[config.mk]
export PLATFORM = asap7
export DESIGN_NAME = score_display
export DESIGN_NICKNAME = d
export VERILOG_FILES = /design/src/rtl/score_display_pkg.sv /design/src/rtl/bcd_to_seg7.sv /design/src/rtl/score_display.sv
export SDC_FILE = /design/constraint.sdc
export NUM_CORES = 1
export LEC_CHECK = 0
export ABC_CLOCK_PERIOD_IN_PS = 270
export BUFFER_PORTS_ARGS = -buffer_cell BUFx4_ASAP7_75t_R
export CORE_ASPECT_RATIO = 2
export CORE_MARGIN = 1
export CORE_UTILIZATION = 40
export CORNER = BC
export DETAILED_ROUTE_END_ITERATION = 6
export PLACE_DENSITY = 0.69
export SLEW_MARGIN = 0
export SYNTH_ARGS = -nofsm -noshare
export SYNTH_HDL_FRONTEND = slang
export SYNTH_SLANG_ARGS = --single-unit
export TNS_END_PERCENT = 30
[constraint.sdc]
# times in ps, capacitances in fF
create_clock -name clk -period 270 [get_ports clk]
set_clock_uncertainty 15 [all_clocks]
set_input_delay 0 -clock clk [delete_from_list [all_inputs] [get_ports clk]]
set_output_delay 0 -clock clk [all_outputs]
set_load 2 [all_outputs]
[src/rtl/score_display_pkg.sv]
// Shared types and seven-segment constants for the score display.
`timescale 1ns/1ps
package score_display_pkg;

  localparam int unsigned NUM_AN = 8;

  typedef logic [3:0] bcd_digit_t;

  // Cathode patterns packed as {a,b,c,d,e,f,g}, active-low.
  localparam logic [6:0] SEG_0     = 7'b0000001;
  localparam logic [6:0] SEG_1     = 7'b1001111;
  localparam logic [6:0] SEG_2     = 7'b0010010;
  localparam logic [6:0] SEG_3     = 7'b0000110;
  localparam logic [6:0] SEG_4     = 7'b1001100;
  localparam logic [6:0] SEG_5     = 7'b0100100;
  localparam logic [6:0] SEG_6     = 7'b0100000;
  localparam logic [6:0] SEG_7     = 7'b0001111;
  localparam logic [6:0] SEG_8     = 7'b0000000;
  localparam logic [6:0] SEG_9     = 7'b0000100;
  localparam logic [6:0] SEG_BLANK = 7'b1111111;

endpackage

[src/rtl/bcd_to_seg7.sv]
// Combinational BCD digit to active-low seven-segment cathode decode.
`timescale 1ns/1ps
module bcd_to_seg7
  import score_display_pkg::*;
(
  input  bcd_digit_t digit_i,
  output logic [6:0] seg_o
);

  // Non-BCD codes decode to a dark digit.
  always_comb begin
    seg_o = SEG_BLANK;
    case (digit_i)
      4'd0:    seg_o = SEG_0;
      4'd1:    seg_o = SEG_1;
      4'd2:    seg_o = SEG_2;
      4'd3:    seg_o = SEG_3;
      4'd4:    seg_o = SEG_4;
      4'd5:    seg_o = SEG_5;
      4'd6:    seg_o = SEG_6;
      4'd7:    seg_o = SEG_7;
      4'd8:    seg_o = SEG_8;
      4'd9:    seg_o = SEG_9;
      default: seg_o = SEG_BLANK;
    endcase
  end

endmodule

[src/rtl/score_display.sv]
// Score keeper and 8-digit multiplexed seven-segment driver.
// Define SCORE_DISPLAY_HISCORE_EN to keep a high score on slots 4 and up.
`timescale 1ns/1ps
module score_display
  import score_display_pkg::*;
#(
  parameter int unsigned NDIGITS     = 4,
  parameter int unsigned REFRESH_DIV = 100000,
  parameter int unsigned SYNC_STAGES = 2
) (
  input  logic                   clk,
  input  logic                   reset_n,
  input  logic                   points_clk,
  input  logic                   stop,
  input  logic                   clear,
  output logic                   a,
  output logic                   b,
  output logic                   c,
  output logic                   d,
  output logic                   e,
  output logic                   f,
  output logic                   g,
  output logic [NUM_AN-1:0]      an,
  output logic [4*NDIGITS-1:0]   score_bcd
);

  localparam int unsigned SW   = 4 * NDIGITS;
  localparam int unsigned CntW = (REFRESH_DIV > 1) ? $clog2(REFRESH_DIV) : 1;

  logic [SYNC_STAGES-1:0] sync_q;
  logic                   edge_q;
  logic                   tick;
  logic [SW-1:0]          score_q, score_d, score_inc;
  logic                   all_nines;
  logic [CntW-1:0]        refresh_q;
  logic [2:0]             digit_sel_q;
  logic [NUM_AN-1:0]      an_q, an_d;
  logic [6:0]             seg_q, seg_d, seg_dec;
  logic [NDIGITS-1:0]     score_lit;
  bcd_digit_t             digit_mux;
  logic                   slot_lit;

  // Synchronise the points clock and remember the last synchronised level.
  always_ff @(posedge clk) begin
    if (!reset_n) begin
      sync_q <= '0;
      edge_q <= 1'b0;
    end else begin
      sync_q <= {sync_q[SYNC_STAGES-2:0], points_clk};
      edge_q <= sync_q[SYNC_STAGES-1];
    end
  end

  assign tick = sync_q[SYNC_STAGES-1] & ~edge_q;

  // BCD ripple increment and all-nines saturation detect.
  always_comb begin
    bcd_digit_t dig;
    logic       carry;
    dig       = '0;
    carry     = 1'b1;
    score_inc = '0;
    all_nines = 1'b1;
    for (int i = 0; i < int'(NDIGITS); i++) begin
      dig = score_q[4*i +: 4];
      if (dig != 4'd9) all_nines = 1'b0;
      if (carry) begin
        if (dig == 4'd9) begin
          score_inc[4*i +: 4] = 4'd0;
        end else begin
          score_inc[4*i +: 4] = dig + 4'd1;
          carry               = 1'b0;
        end
      end else begin
        score_inc[4*i +: 4] = dig;
      end
    end
  end

  // Score next state: clear beats a counted tick, which beats hold.
  always_comb begin
    score_d = score_q;
    if (clear) begin
      score_d = '0;
    end else if (tick && !stop && !all_nines) begin
      score_d = score_inc;
    end
  end

  // Score register.
  always_ff @(posedge clk) begin
    if (!reset_n) score_q <= '0;
    else          score_q <= score_d;
  end

  assign score_bcd = score_q;

  // Leading-zero blanking: a digit is lit if it or any higher digit is non-zero.
  always_comb begin
    logic any_nz;
    any_nz    = 1'b0;
    score_lit = '0;
    for (int i = int'(NDIGITS) - 1; i >= 0; i--) begin
      any_nz       = any_nz | (score_q[4*i +: 4] != 4'd0);
      score_lit[i] = any_nz | (i == 0);
    end
  end

`ifdef SCORE_DISPLAY_HISCORE_EN
  logic [SW-1:0]      hiscore_q;
  logic [NDIGITS-1:0] hiscore_lit;

  // High score tracks the running score one cycle behind; clear leaves it alone.
  always_ff @(posedge clk) begin
    if (!reset_n)                  hiscore_q <= '0;
    else if (score_q > hiscore_q)  hiscore_q <= score_q;
  end

  // Same blanking rule for the high-score half of the display.
  always_comb begin
    logic any_nz;
    any_nz      = 1'b0;
    hiscore_lit = '0;
    for (int i = int'(NDIGITS) - 1; i >= 0; i--) begin
      any_nz         = any_nz | (hiscore_q[4*i +: 4] != 4'd0);
      hiscore_lit[i] = any_nz | (i == 0);
    end
  end
`endif

  // Pick the digit and visibility for the slot currently being scanned.
  always_comb begin
    digit_mux = '0;
    slot_lit  = 1'b0;
    for (int i = 0; i < int'(NDIGITS); i++) begin
      if (digit_sel_q == 3'(i)) begin
        digit_mux = score_q[4*i +: 4];
        slot_lit  = score_lit[i];
      end
`ifdef SCORE_DISPLAY_HISCORE_EN
      if (digit_sel_q == 3'(i + 4)) begin
        digit_mux = hiscore_q[4*i +: 4];
        slot_lit  = hiscore_lit[i];
      end
`endif
    end
  end

  bcd_to_seg7 u_bcd_to_seg7 (
    .digit_i (digit_mux),
    .seg_o   (seg_dec)
  );

  // Drive one anode low for a lit slot, everything dark otherwise.
  always_comb begin
    an_d  = '1;
    seg_d = SEG_BLANK;
    if (slot_lit) begin
      an_d  = ~(NUM_AN'(1) << digit_sel_q);
      seg_d = seg_dec;
    end
  end

  // Refresh divider, slot pointer and registered pin drivers.
  always_ff @(posedge clk) begin
    if (!reset_n) begin
      refresh_q   <= '0;
      digit_sel_q <= '0;
      an_q        <= '1;
      seg_q       <= SEG_BLANK;
    end else begin
      an_q  <= an_d;
      seg_q <= seg_d;
      if (refresh_q == CntW'(REFRESH_DIV - 1)) begin
        refresh_q   <= '0;
        digit_sel_q <= digit_sel_q + 3'd1;
      end else begin
        refresh_q <= refresh_q + CntW'(1);
      end
    end
  end

  assign an                  = an_q;
  assign {a, b, c, d, e, f, g} = seg_q;

endmodule

==> out/summary.txt, run 1 <==
Reg clk slew, reported paths: 24 ps
Internal: 0.000374 W
Crit path cell chain: INVx1, OR4x1, OR4x1, OR5x1, XNOR2x1, AND2x4
Die H: 15.6 um
Cts bufs inserted: 5
Min cycle time layout: 239 ps
Grt ovf: 0
Final Cycle Share: 88.5%
Synthesis-to-finish area growth: 21.3%
CTS max path bufs: 2
RSZ-0062 raised after global routing: no
Final setup violation count: 0
Sw frac: 25.0%
Routed length on M2: 221 um
Most used DFF post-synth: DFFHQNx1
Area contributors post-synth: DFFHQNx1, AND3x1, INVx1, NAND2x1, AND2x2
Arrival @ worst endpoint: 262 ps
Slew margin rel.: 73.7%
Flop pwr share: 61.4%
DRT Pass-1 Iters: 2
Crit-path most repeated cell: OR4x1
Max-cap viol count: 0
Max Freq: 4180 MHz
Core box area: 91.1 um2
CTS tree: done
Slew Viols, Final: 0
FF+latch area: 15.7 um2
Placed cells: 422
Drt drc: 0
FILL cells: 462
GRT Total Usage: 5.56%
Mapped Area: 36.9 um2
Non-Filler Instances: 442
Routability cong.: 0.519
Combinational share of power: 6.0%
Total number of vias: 2467
CP Max Fanout: 8
IO buf count: 35
First-pass GRT wire length: 1010 um
Largest stage delay, worst path: 50 ps
DIE AREA: 137 um2
Antenna Violating Nets Remaining: 0
Crit Path Category: flop to flop
Startpoint types: flop
Post-synthesis sequential element count: 54
Warnings, synthesis: 1
Worst Max-Slew Pin Slew: 84.0 ps
Yosys top cell area share: 42.6%
H-tree lvl count: 2
Final WL: 587 um
Post-CTS Setup Bufs: 0
Pwr Total: 0.000498 W
M4 wire length: 53 um
Post-synthesis sequential area ratio: 42.6%
CP endpoint kind: flop
Area after DPL: 43.1 um2
Final Instance Area: 44.8 um2
Diode count: 0
Initial DRC Count: 76
Layout cell share with drive strength beyond 1: 33.0%
Yosys cell types: 33
Status: completed
Clock share of power: 32.6%
Syn Area/Cell: 0.127 um2
Fin nets: 346
HPWL Detailed: 457 um
Crit-path slowest cell: DFFHQNx1
Psw: 0.000124 W
DR WL/cell: 1.33 um
Worst-skew pair later-pin latency: 46 ps
Routed wl M3: 301 um
Largest net degree at the start of global routing: 19
Asr flop ratio synth: 0%
Cell accounting for the most synthesized area: DFFHQNx1
Root Buffer Master: BUFx4
Pwr Density: 11100 mW/mm2
Via density: 5.58
Hold Path Class: primary input to flop
I/O Pins: 36
Leak: 29.3 nW
Chip width: 8.80 um
Initial Util: 40.5%
CTS sink cnt: 54
TNS Setup: 0 ps
Required @ worst endpoint: 293 ps
Final hold violation count: 0
Setup slack, reg-to-reg: 31 ps
Area of the multi-input gates: 18.4 um2
Max VDD drop: 3300 uV
Utilization after layout: 49.2%
Cells after Synth: 290
Std-Cell Rows: 50
Number of global-route vias before repair: 2387
## placed cells by master, fill, tap and decap left out, types with 5 or more instances in the layout
| cell type | instances |
|---|---|
| AND4x1 | 7 |
| NOR2x1 | 18 |
| BUFx4 | 40 |
| XNOR2x2 | 9 |
| BUFx3 | 5 |
| AO21x1 | 18 |
| OR2x2 | 7 |
| AND2x2 | 18 |
| DFFHQNx1 | 54 |
| AND3x1 | 23 |
| BUFx2 | 12 |
| NAND2x1 | 21 |
| OR4x1 | 9 |
| OR3x1 | 15 |
| INVx1 | 42 |
## area by class of cell
cell class	count	share of cell area, %
Clock inverter	3	0.683
Inverter	42	4.10
Sequential cell	54	35.1
Clock buffer	5	1.14
Tap cell	100	6.51
Timing Repair Buffer	52	10.9
Multi-Input combinational cell	182	41.1
Tie cell	4	0.390
## path summary, 6_finish.rpt
kind,from,to,cells after the start
setup / recovery,score_bcd[2],score_bcd[15],6
hold / removal,points_clk,sync_q[0],6
setup reg to reg,score_bcd[2],score_bcd[15],6
hold reg to reg,sync_q[0],sync_q[1],1
## Yosys cell counts (all sizes together) (3+ instances only)
cell	count
AND3	23
OA211	3
OR2	9
OAI21	4
INV	42
OA21	3
DFFHQN	54
NOR2	18
AO21	18
AND4	7
BUF	11
NAND2	21
OR3	20
XNOR2	13
AND2	20
OR4	10
## cells by family after synthesis
kind of cell,Yosys count,synth area share (%)
AND/OR/NAND/NOR,131,32.9
flip-flops,54,42.6
buffers and inverters,53,7.38
AO/OA/AOI/OAI,36,10.3
XOR/XNOR,15,6.67
other,1,0.118
## critical path: cells and delay by family (launching register included)
| kind | cells | cell delay, ps |
|---|---|---|
| buffers and inverters | 1 | 14 |
| and+or+nand+nor | 4 | 139 |
| DFF | 1 | 50 |
| xor gates and xnor gates | 1 | 12 |
## layer usage
layer,track usage [%],up-vias,part of all wire (%)
M7,0,-,0
M6,0,0,0
M5,1.73,0,1.7
M4,2.62,14,9.0
M3,11.6,101,51
M2,11.1,1312,38
M1,-,1040,-
## sequential cells by signal, indices dropped and copies added, names as in the netlist
name	cells
refresh_q	17
score_bcd	16
an	8
seg_q	7
digit_sel_q	3
sync_q	2
edge_q	1
## power by group through the flow
stage	Combinational (W)	Sequential, W	Clock [W]
global route	0.0000314	0.000306	0.000172
finish	0.0000299	0.000306	0.000162
detailed placement	0.0000266	0.000318	0
floorplan	0.0000177	0.000318	0
CTS	0.0000302	0.000306	0.000165
global placement	0.0000265	0.000318	0
## per-stage QoR
step | hold slack [ps] | worst slack [ps]
floorplan | -12.8 | 27.0
global placement | 4.61 | 32.9
detailed placement | 4.68 | 30.3
CTS | 0.761 | 32.7
global route | 1.17 | 25.4
finish | 1.92 | 31.0
## timing repair
item | in CTS | in global routing
hold endpoints to repair | 27 | 0
setup endpoints to repair | 0 | 0
hold buffers | 12 | 0
resized for setup | 0 | 0
(Power assumes the default switching activity.)
==> run 2: changes to the inputs <==
--- a/config.mk
+++ b/config.mk
@@ -13,6 +13,7 @@
 export CORNER = BC
 export DETAILED_ROUTE_END_ITERATION = 6
 export PLACE_DENSITY = 0.69
+export SETUP_SLACK_MARGIN = 50.0
 export SLEW_MARGIN = 0
 export SYNTH_ARGS = -nofsm -noshare
 export SYNTH_HDL_FRONTEND = slang
==> run 2 against run 1 <==
Net effect: power increased by 0.50%; combinational power increased by 14%; critical path type unchanged; critical path depth unchanged; largest power group unchanged; final area increased by 5.0%.
==> out/summary.txt, run 2 (synthesized netlist as in run 1, its figures left out) <==
Area of the multi-input gates: 18.5 um2 (+0.40%)
CTS tree: done
Commonest cells after routing, fill and taps aside: DFFHQNx1, BUFx4, INVx1
Psw: 0.000125 W (+0.33%)
Slew margin rel.: 72.1% (-1.6 points)
Chip width: 8.80 um (unchanged)
Slew Viols, Final: 0 (unchanged)
TNS Setup: 0 ps (unchanged)
Arrival @ worst endpoint: 245 ps (-17 ps)
Max VDD drop: 3330 uV (+0.79%)
Reg clk slew, reported paths: 23 ps (about the same)
IO buf count: 35 (unchanged)
Grt ovf: 0 (unchanged)
CTS max path bufs: 2 (unchanged)
Diode count: 0 (unchanged)
H-tree lvl count: 2 (unchanged)
Max FFs per register: 17 (unchanged)
Die H: 15.6 um (unchanged)
Flop pwr share: 60.9% (-0.5 points)
Worst Max-Slew Pin Slew: 89.2 ps (+5.18 ps)
Cts bufs inserted: 5 (unchanged)
Status: completed
CTS sink cnt: 54 (unchanged)
Top reg by flops: refresh_q
Routed wl M3: 343 um (+14%)
Crit-path slowest cell: DFFHQNx2
Hold Slack: 3.85 ps (+1.93 ps)
Non-Filler Instances: 464 (+5.0%)
Final setup violation count: 0 (unchanged)
Routed length on M2: 240 um (+8.6%)
Worst-skew pair later-pin latency: 45 ps (about the same)
Crit-path most repeated cell: OR3x2
Initial Util: 40.5% (unchanged)
Final Cycle Share: 82.1% (-6.4 points)
Root Buffer Master: BUFx4
Clock share of power: 32.3% (-0.3 points)
I/O Pins: 36 (unchanged)
CP endpoint kind: flop
Leak: 33.2 nW (+14%)
CP Max Fanout: 4 (-4)
Internal: 0.000376 W (+0.56%)
Initial DRC Count: 14 (-82%)
Crit path cell chain: OR5x1, OR3x2, OR4x2, OR3x2, XNOR2x1, AND2x4
Commonest non-fill, non-tap cell in the layout: DFFHQNx1
RSZ-0062 raised after global routing: yes
Core box area: 91.1 um2 (unchanged)
Layout cell share with drive strength beyond 1: 40.9% (+7.9 points)
HPWL Detailed: 471 um (+3.0%)
FILL cells: 445 (-3.7%)
Via density: 5.63 (+0.78%)
Fin nets: 368 (+6.4%)
Min cycle time layout: 222 ps (-17.3 ps)
DR WL/cell: 1.42 um (+6.9%)
Crit Path Category: flop to flop
Startpoint types: flop
Number of global-route vias before repair: 2551 (+6.9%)
Largest net degree at the start of global routing: 19 (unchanged)
M4 wire length: 61 um (+15%)
Antenna Violating Nets Remaining: 0 (unchanged)
Utilization after layout: 51.6% (+2.4 points)
GRT Total Usage: 6.04% (+0.48 points)
Largest stage delay, worst path: 45 ps (-5 ps)
Area after DPL: 43.1 um2 (unchanged)
Synthesis-to-finish area growth: 27.3%
First-pass GRT wire length: 1090 um (+8.2%)
Std-Cell Rows: 50 (unchanged)
Pwr Density: 10600 mW/mm2 (-4.3%)
Drt drc: 0 (unchanged)
Routability cong.: 0.516 (-0.56%)
Required @ worst endpoint: 293 ps (about the same)
Final Instance Area: 47.0 um2 (+5.0%)
Placed cells: 421 (-0.24%)
Hold Path Class: primary input to flop
DRT Pass-1 Iters: 4 (+2)
Max Freq: 4510 MHz (+7.8%)
Sw frac: 24.9% (-0.043 points)
Final WL: 659 um (+12%)
Combinational share of power: 6.8% (+0.8 points)
Max-cap viol count: 0 (unchanged)
DIE AREA: 137 um2 (unchanged)
Total number of vias: 2610 (+5.8%)
FF+latch area: 15.8 um2 (+0.65%)
Final hold violation count: 0 (unchanged)
[run 2: timing repair]
action / CTS / global route
setup buffers: 14 / 9
pin swaps: 0 / 6
endpoints found under the hold margin: 27 / 0
endpoints found under the setup margin: 12 / 16
hold buffers: 12 / 0
resized for setup: 7 / 4
[run 2: power by group through the flow]
stage	registers (W)	clock network, W	logic, W
after global placement	0.000318	0	0.0000265
after CTS	0.000305	0.000165	0.0000338
after detailed placement	0.000318	0	0.0000266
after global routing	0.000305	0.000173	0.0000355
final	0.000305	0.000162	0.0000340
after floorplan	0.000318	0	0.0000177
[run 2: stage by stage]
step	setup slack, ps	power, W
after floorplan	27.8	0.000335
after global placement	38.2	0.000344
after detailed placement	34.3	0.000345
after CTS	43.6	0.000504
after global routing	44.5	0.000513
final	48.4	0.000500
[run 2: worst max-delay path, delay by kind of cell (launching register included)]
kind / cells / cell delay, ps
simple gates: 5 / 143
xor+xnor: 1 / 11
flops: 1 / 45
[run 2: path summary, 6_finish.rpt]
path	startpoint	to	slack (ps)	cells past startpoint
min	points_clk	sync_q[0]	4	6
min reg2reg	sync_q[0]	sync_q[1]	19	1
max reg2reg	refresh_q[0]	refresh_q[16]	48	6
max	refresh_q[0]	refresh_q[16]	48	6
[run 2: routing by layer]
metal / GRT usage (%) / up-vias / share of wire (%)
M1: - / 1085 / -
M7: 0 / - / 0
M2: 11.9 / 1386 / 36
M5: 1.70 / 0 / 2.0
M3: 13.1 / 119 / 52
M4: 2.59 / 20 / 9.3
M6: 0 / 0 / 0
[run 2: area by class of cell]
| cell class | count | area share [%] |
|---|---|---|
| tie | 4 | 0.372 |
| sequential | 54 | 33.7 |
| multi-input combinational | 182 | 39.3 |
| clock inverter | 3 | 0.651 |
| tap | 100 | 6.20 |
| inverter | 42 | 4.06 |
| timing repair buffer | 74 | 14.6 |
| clock buffer | 5 | 1.08 |
==> run 3: changes to the inputs <==
--- a/config.mk
+++ b/config.mk
@@ -5,14 +5,14 @@
 export SDC_FILE = /design/constraint.sdc
 export NUM_CORES = 1
 export LEC_CHECK = 0
-export ABC_CLOCK_PERIOD_IN_PS = 270
+export ABC_CLOCK_PERIOD_IN_PS = 200
 export BUFFER_PORTS_ARGS = -buffer_cell BUFx4_ASAP7_75t_R
 export CORE_ASPECT_RATIO = 2
 export CORE_MARGIN = 1
 export CORE_UTILIZATION = 40
 export CORNER = BC
 export DETAILED_ROUTE_END_ITERATION = 6
-export PLACE_DENSITY = 0.69
+export PLACE_DENSITY = 0.72
 export SETUP_SLACK_MARGIN = 50.0
 export SLEW_MARGIN = 0
 export SYNTH_ARGS = -nofsm -noshare
==> constraint.sdc (replaced) <==
# times in ps, capacitances in fF
create_clock -name clk -period 200 [get_ports clk]
set_clock_uncertainty 15 [all_clocks]
set_input_delay 0 -clock clk [delete_from_list [all_inputs] [get_ports clk]]
set_output_delay 0 -clock clk [all_outputs]
set_load 2 [all_outputs]
==> run 3 against run 2 <==
Net effect: the flow now finishes with violations (negative setup slack); clock power increased by 100%; die area stayed put; largest cell class unchanged; utilization is 7.3 points higher.
==> out/summary.txt, run 3 (synthesized netlist as in run 1, its figures left out) <==
Std-Cell Rows: 50 (unchanged)
Via density: 5.45 (-3.0%)
IO buf count: 35 (unchanged)
I/O Pins: 36 (unchanged)
Setup ws final: -13.5 ps (-61.9 ps)
CTS max path bufs: 2 (unchanged)
Min cycle time layout: 214 ps (-8.14 ps)
Crit path cell chain: OR5x1, OR3x2, OR4x2, OR3x2, XNOR2x1, AND2x4
Largest net degree at the start of global routing: 19 (unchanged)
GRT Total Usage: 6.58% (+0.54 points)
Commonest cells after routing, fill and taps aside: BUFx3, DFFHQNx1, BUFx4
Initial Util: 40.5% (unchanged)
Antenna Violating Nets Remaining: 0 (unchanged)
Crit-path slowest cell: DFFHQNx1
Crit Path Category: flop to flop
DRT Pass-1 Iters: 2 (-2)
Crit-path most repeated cell: OR3x2
Initial DRC Count: 30 (+16)
First-pass GRT wire length: 1190 um (+9.0%)
Required @ worst endpoint: 222 ps (-71 ps)
H-tree lvl count: 2 (unchanged)
Slew margin rel.: 72.2% (about the same)
Number of global-route vias before repair: 2771 (+8.6%)
CP Max Fanout: 4 (unchanged)
Startpoint types: flop
Leak: 42.7 nW (+28%)
Max FFs per register: 17 (unchanged)
Slew Viols, Final: 0 (unchanged)
Final WL: 714 um (+8.3%)
Final setup violation count: 14 (+14)
Synthesis-to-finish area growth: 45.3%
CP endpoint kind: flop
Diode count: 0 (unchanged)
Fin nets: 420 (+14%)
Worst-skew pair later-pin latency: 44 ps (about the same)
Max Freq: 4680 MHz (+3.8%)
Largest stage delay, worst path: 41 ps (-5 ps)
Hold Slack: 0.930 ps (-2.92 ps)
HPWL Detailed: 546 um (+16%)
Routability cong.: 0.498 (-3.4%)
Hold Path Class: primary input to flop
Root Buffer Master: BUFx4
DR WL/cell: 1.39 um (-2.4%)
Top reg by flops: refresh_q
Status: finished, violations left
Cts bufs inserted: 5 (unchanged)
Max-cap viol count: 0 (unchanged)
Final Cycle Share: 107% (+25 points)
Core box area: 91.1 um2 (unchanged)
CTS sink cnt: 54 (unchanged)
RSZ-0062 raised after global routing: yes
Pwr Density: 14700 mW/mm2 (+38%)
Die H: 15.6 um (unchanged)
Final hold violation count: 0 (unchanged)
CTS tree: done
Chip width: 8.80 um (unchanged)
Total number of vias: 2809 (+7.6%)
Grt ovf: 0 (unchanged)
Commonest non-fill, non-tap cell in the layout: BUFx3
FILL cells: 480 (+7.9%)
Max VDD drop: 5690 uV (+71%)
Drt drc: 0 (unchanged)
Arrival @ worst endpoint: 236 ps (-9 ps)
Utilization after layout: 58.9% (+7.3 points)
Layout cell share with drive strength beyond 1: 51.8% (+11 points)
Failing checks: negative setup slack
Reg clk slew, reported paths: 22 ps (about the same)
Worst Max-Slew Pin Slew: 89.1 ps (-0.0905 ps)
DIE AREA: 137 um2 (unchanged)
-- run 3: critical path: cells and delay by family (launching register included) --
kind	cells	cell delay (ps)
AND/OR/NAND/NOR	5	139
flip-flops	1	41
XOR/XNOR	1	11
-- run 3: final cells by class --
type | instances | area [um2] | share of cell area, %
multi-input combinational | 182 | 19.1 | 35.5
sequential | 54 | 15.8 | 29.4
timing repair buffer | 126 | 12.1 | 22.6
tap | 100 | 2.92 | 5.43
inverter | 42 | 2.20 | 4.10
clock buffer | 7 | 1.39 | 2.58
tie | 4 | 0.175 | 0.326
-- run 3: per-stage QoR --
step                worst slack (ps)  setup TNS (ps)  total power [W]  area (um2)  cells
floorplan                      -42.1            -251         0.000453        38.0    293
global placement               -14.9            -169         0.000471        49.2    484
detailed placement             -18.9            -234         0.000472        49.2    484
CTS                            -16.5           -48.8         0.000795        52.7    508
global route                   -17.1            -143         0.000806        53.7    515
finish                         -13.5           -49.0         0.000790        53.7    515
-- run 3: repair_timing --
action                                  CTS  global route
endpoints found under the setup margin   53            56
cloned                                    1             2
setup buffers                             7             5
hold buffers                              9             0
pin swaps                                43            30
gates resized for setup                  30            17
endpoints found under the hold margin    27             0
-- run 3: worst paths after layout --
| path | slack, ps | end | startpoint | cells after the start |
|---|---|---|---|---|
| min reg2reg | 19 | sync_q[1] | sync_q[0] | 1 |
| min | 0.9 | score_bcd[11] | clear | 4 |
| max reg2reg | -14 | refresh_q[16] | refresh_q[4] | 6 |
| max | -14 | refresh_q[16] | refresh_q[4] | 6 |
-- run 3: report_power, final --
| group | internal [W] | switching (W) | leakage [nW] | total (W) |
|---|---|---|---|---|
| combinational | 0.0000315 | 0.0000225 | 32.7 | 0.0000541 |
| sequential | 0.000408 | 0.00000275 | 8.69 | 0.000411 |
| clock | 0.000193 | 0.000132 | 1.29 | 0.000325 |
-- run 3: routing by layer --
layer	share of wire (%)	wire, um	up-vias	track usage [%]
M1	-	-	1187	-
M2	36	256	1499	13.0
M3	55	390	112	14.8
M4	7.8	56	11	2.29
M5	1.4	10	0	1.52
M6	0	0	0	0
M7	0	0	-	0
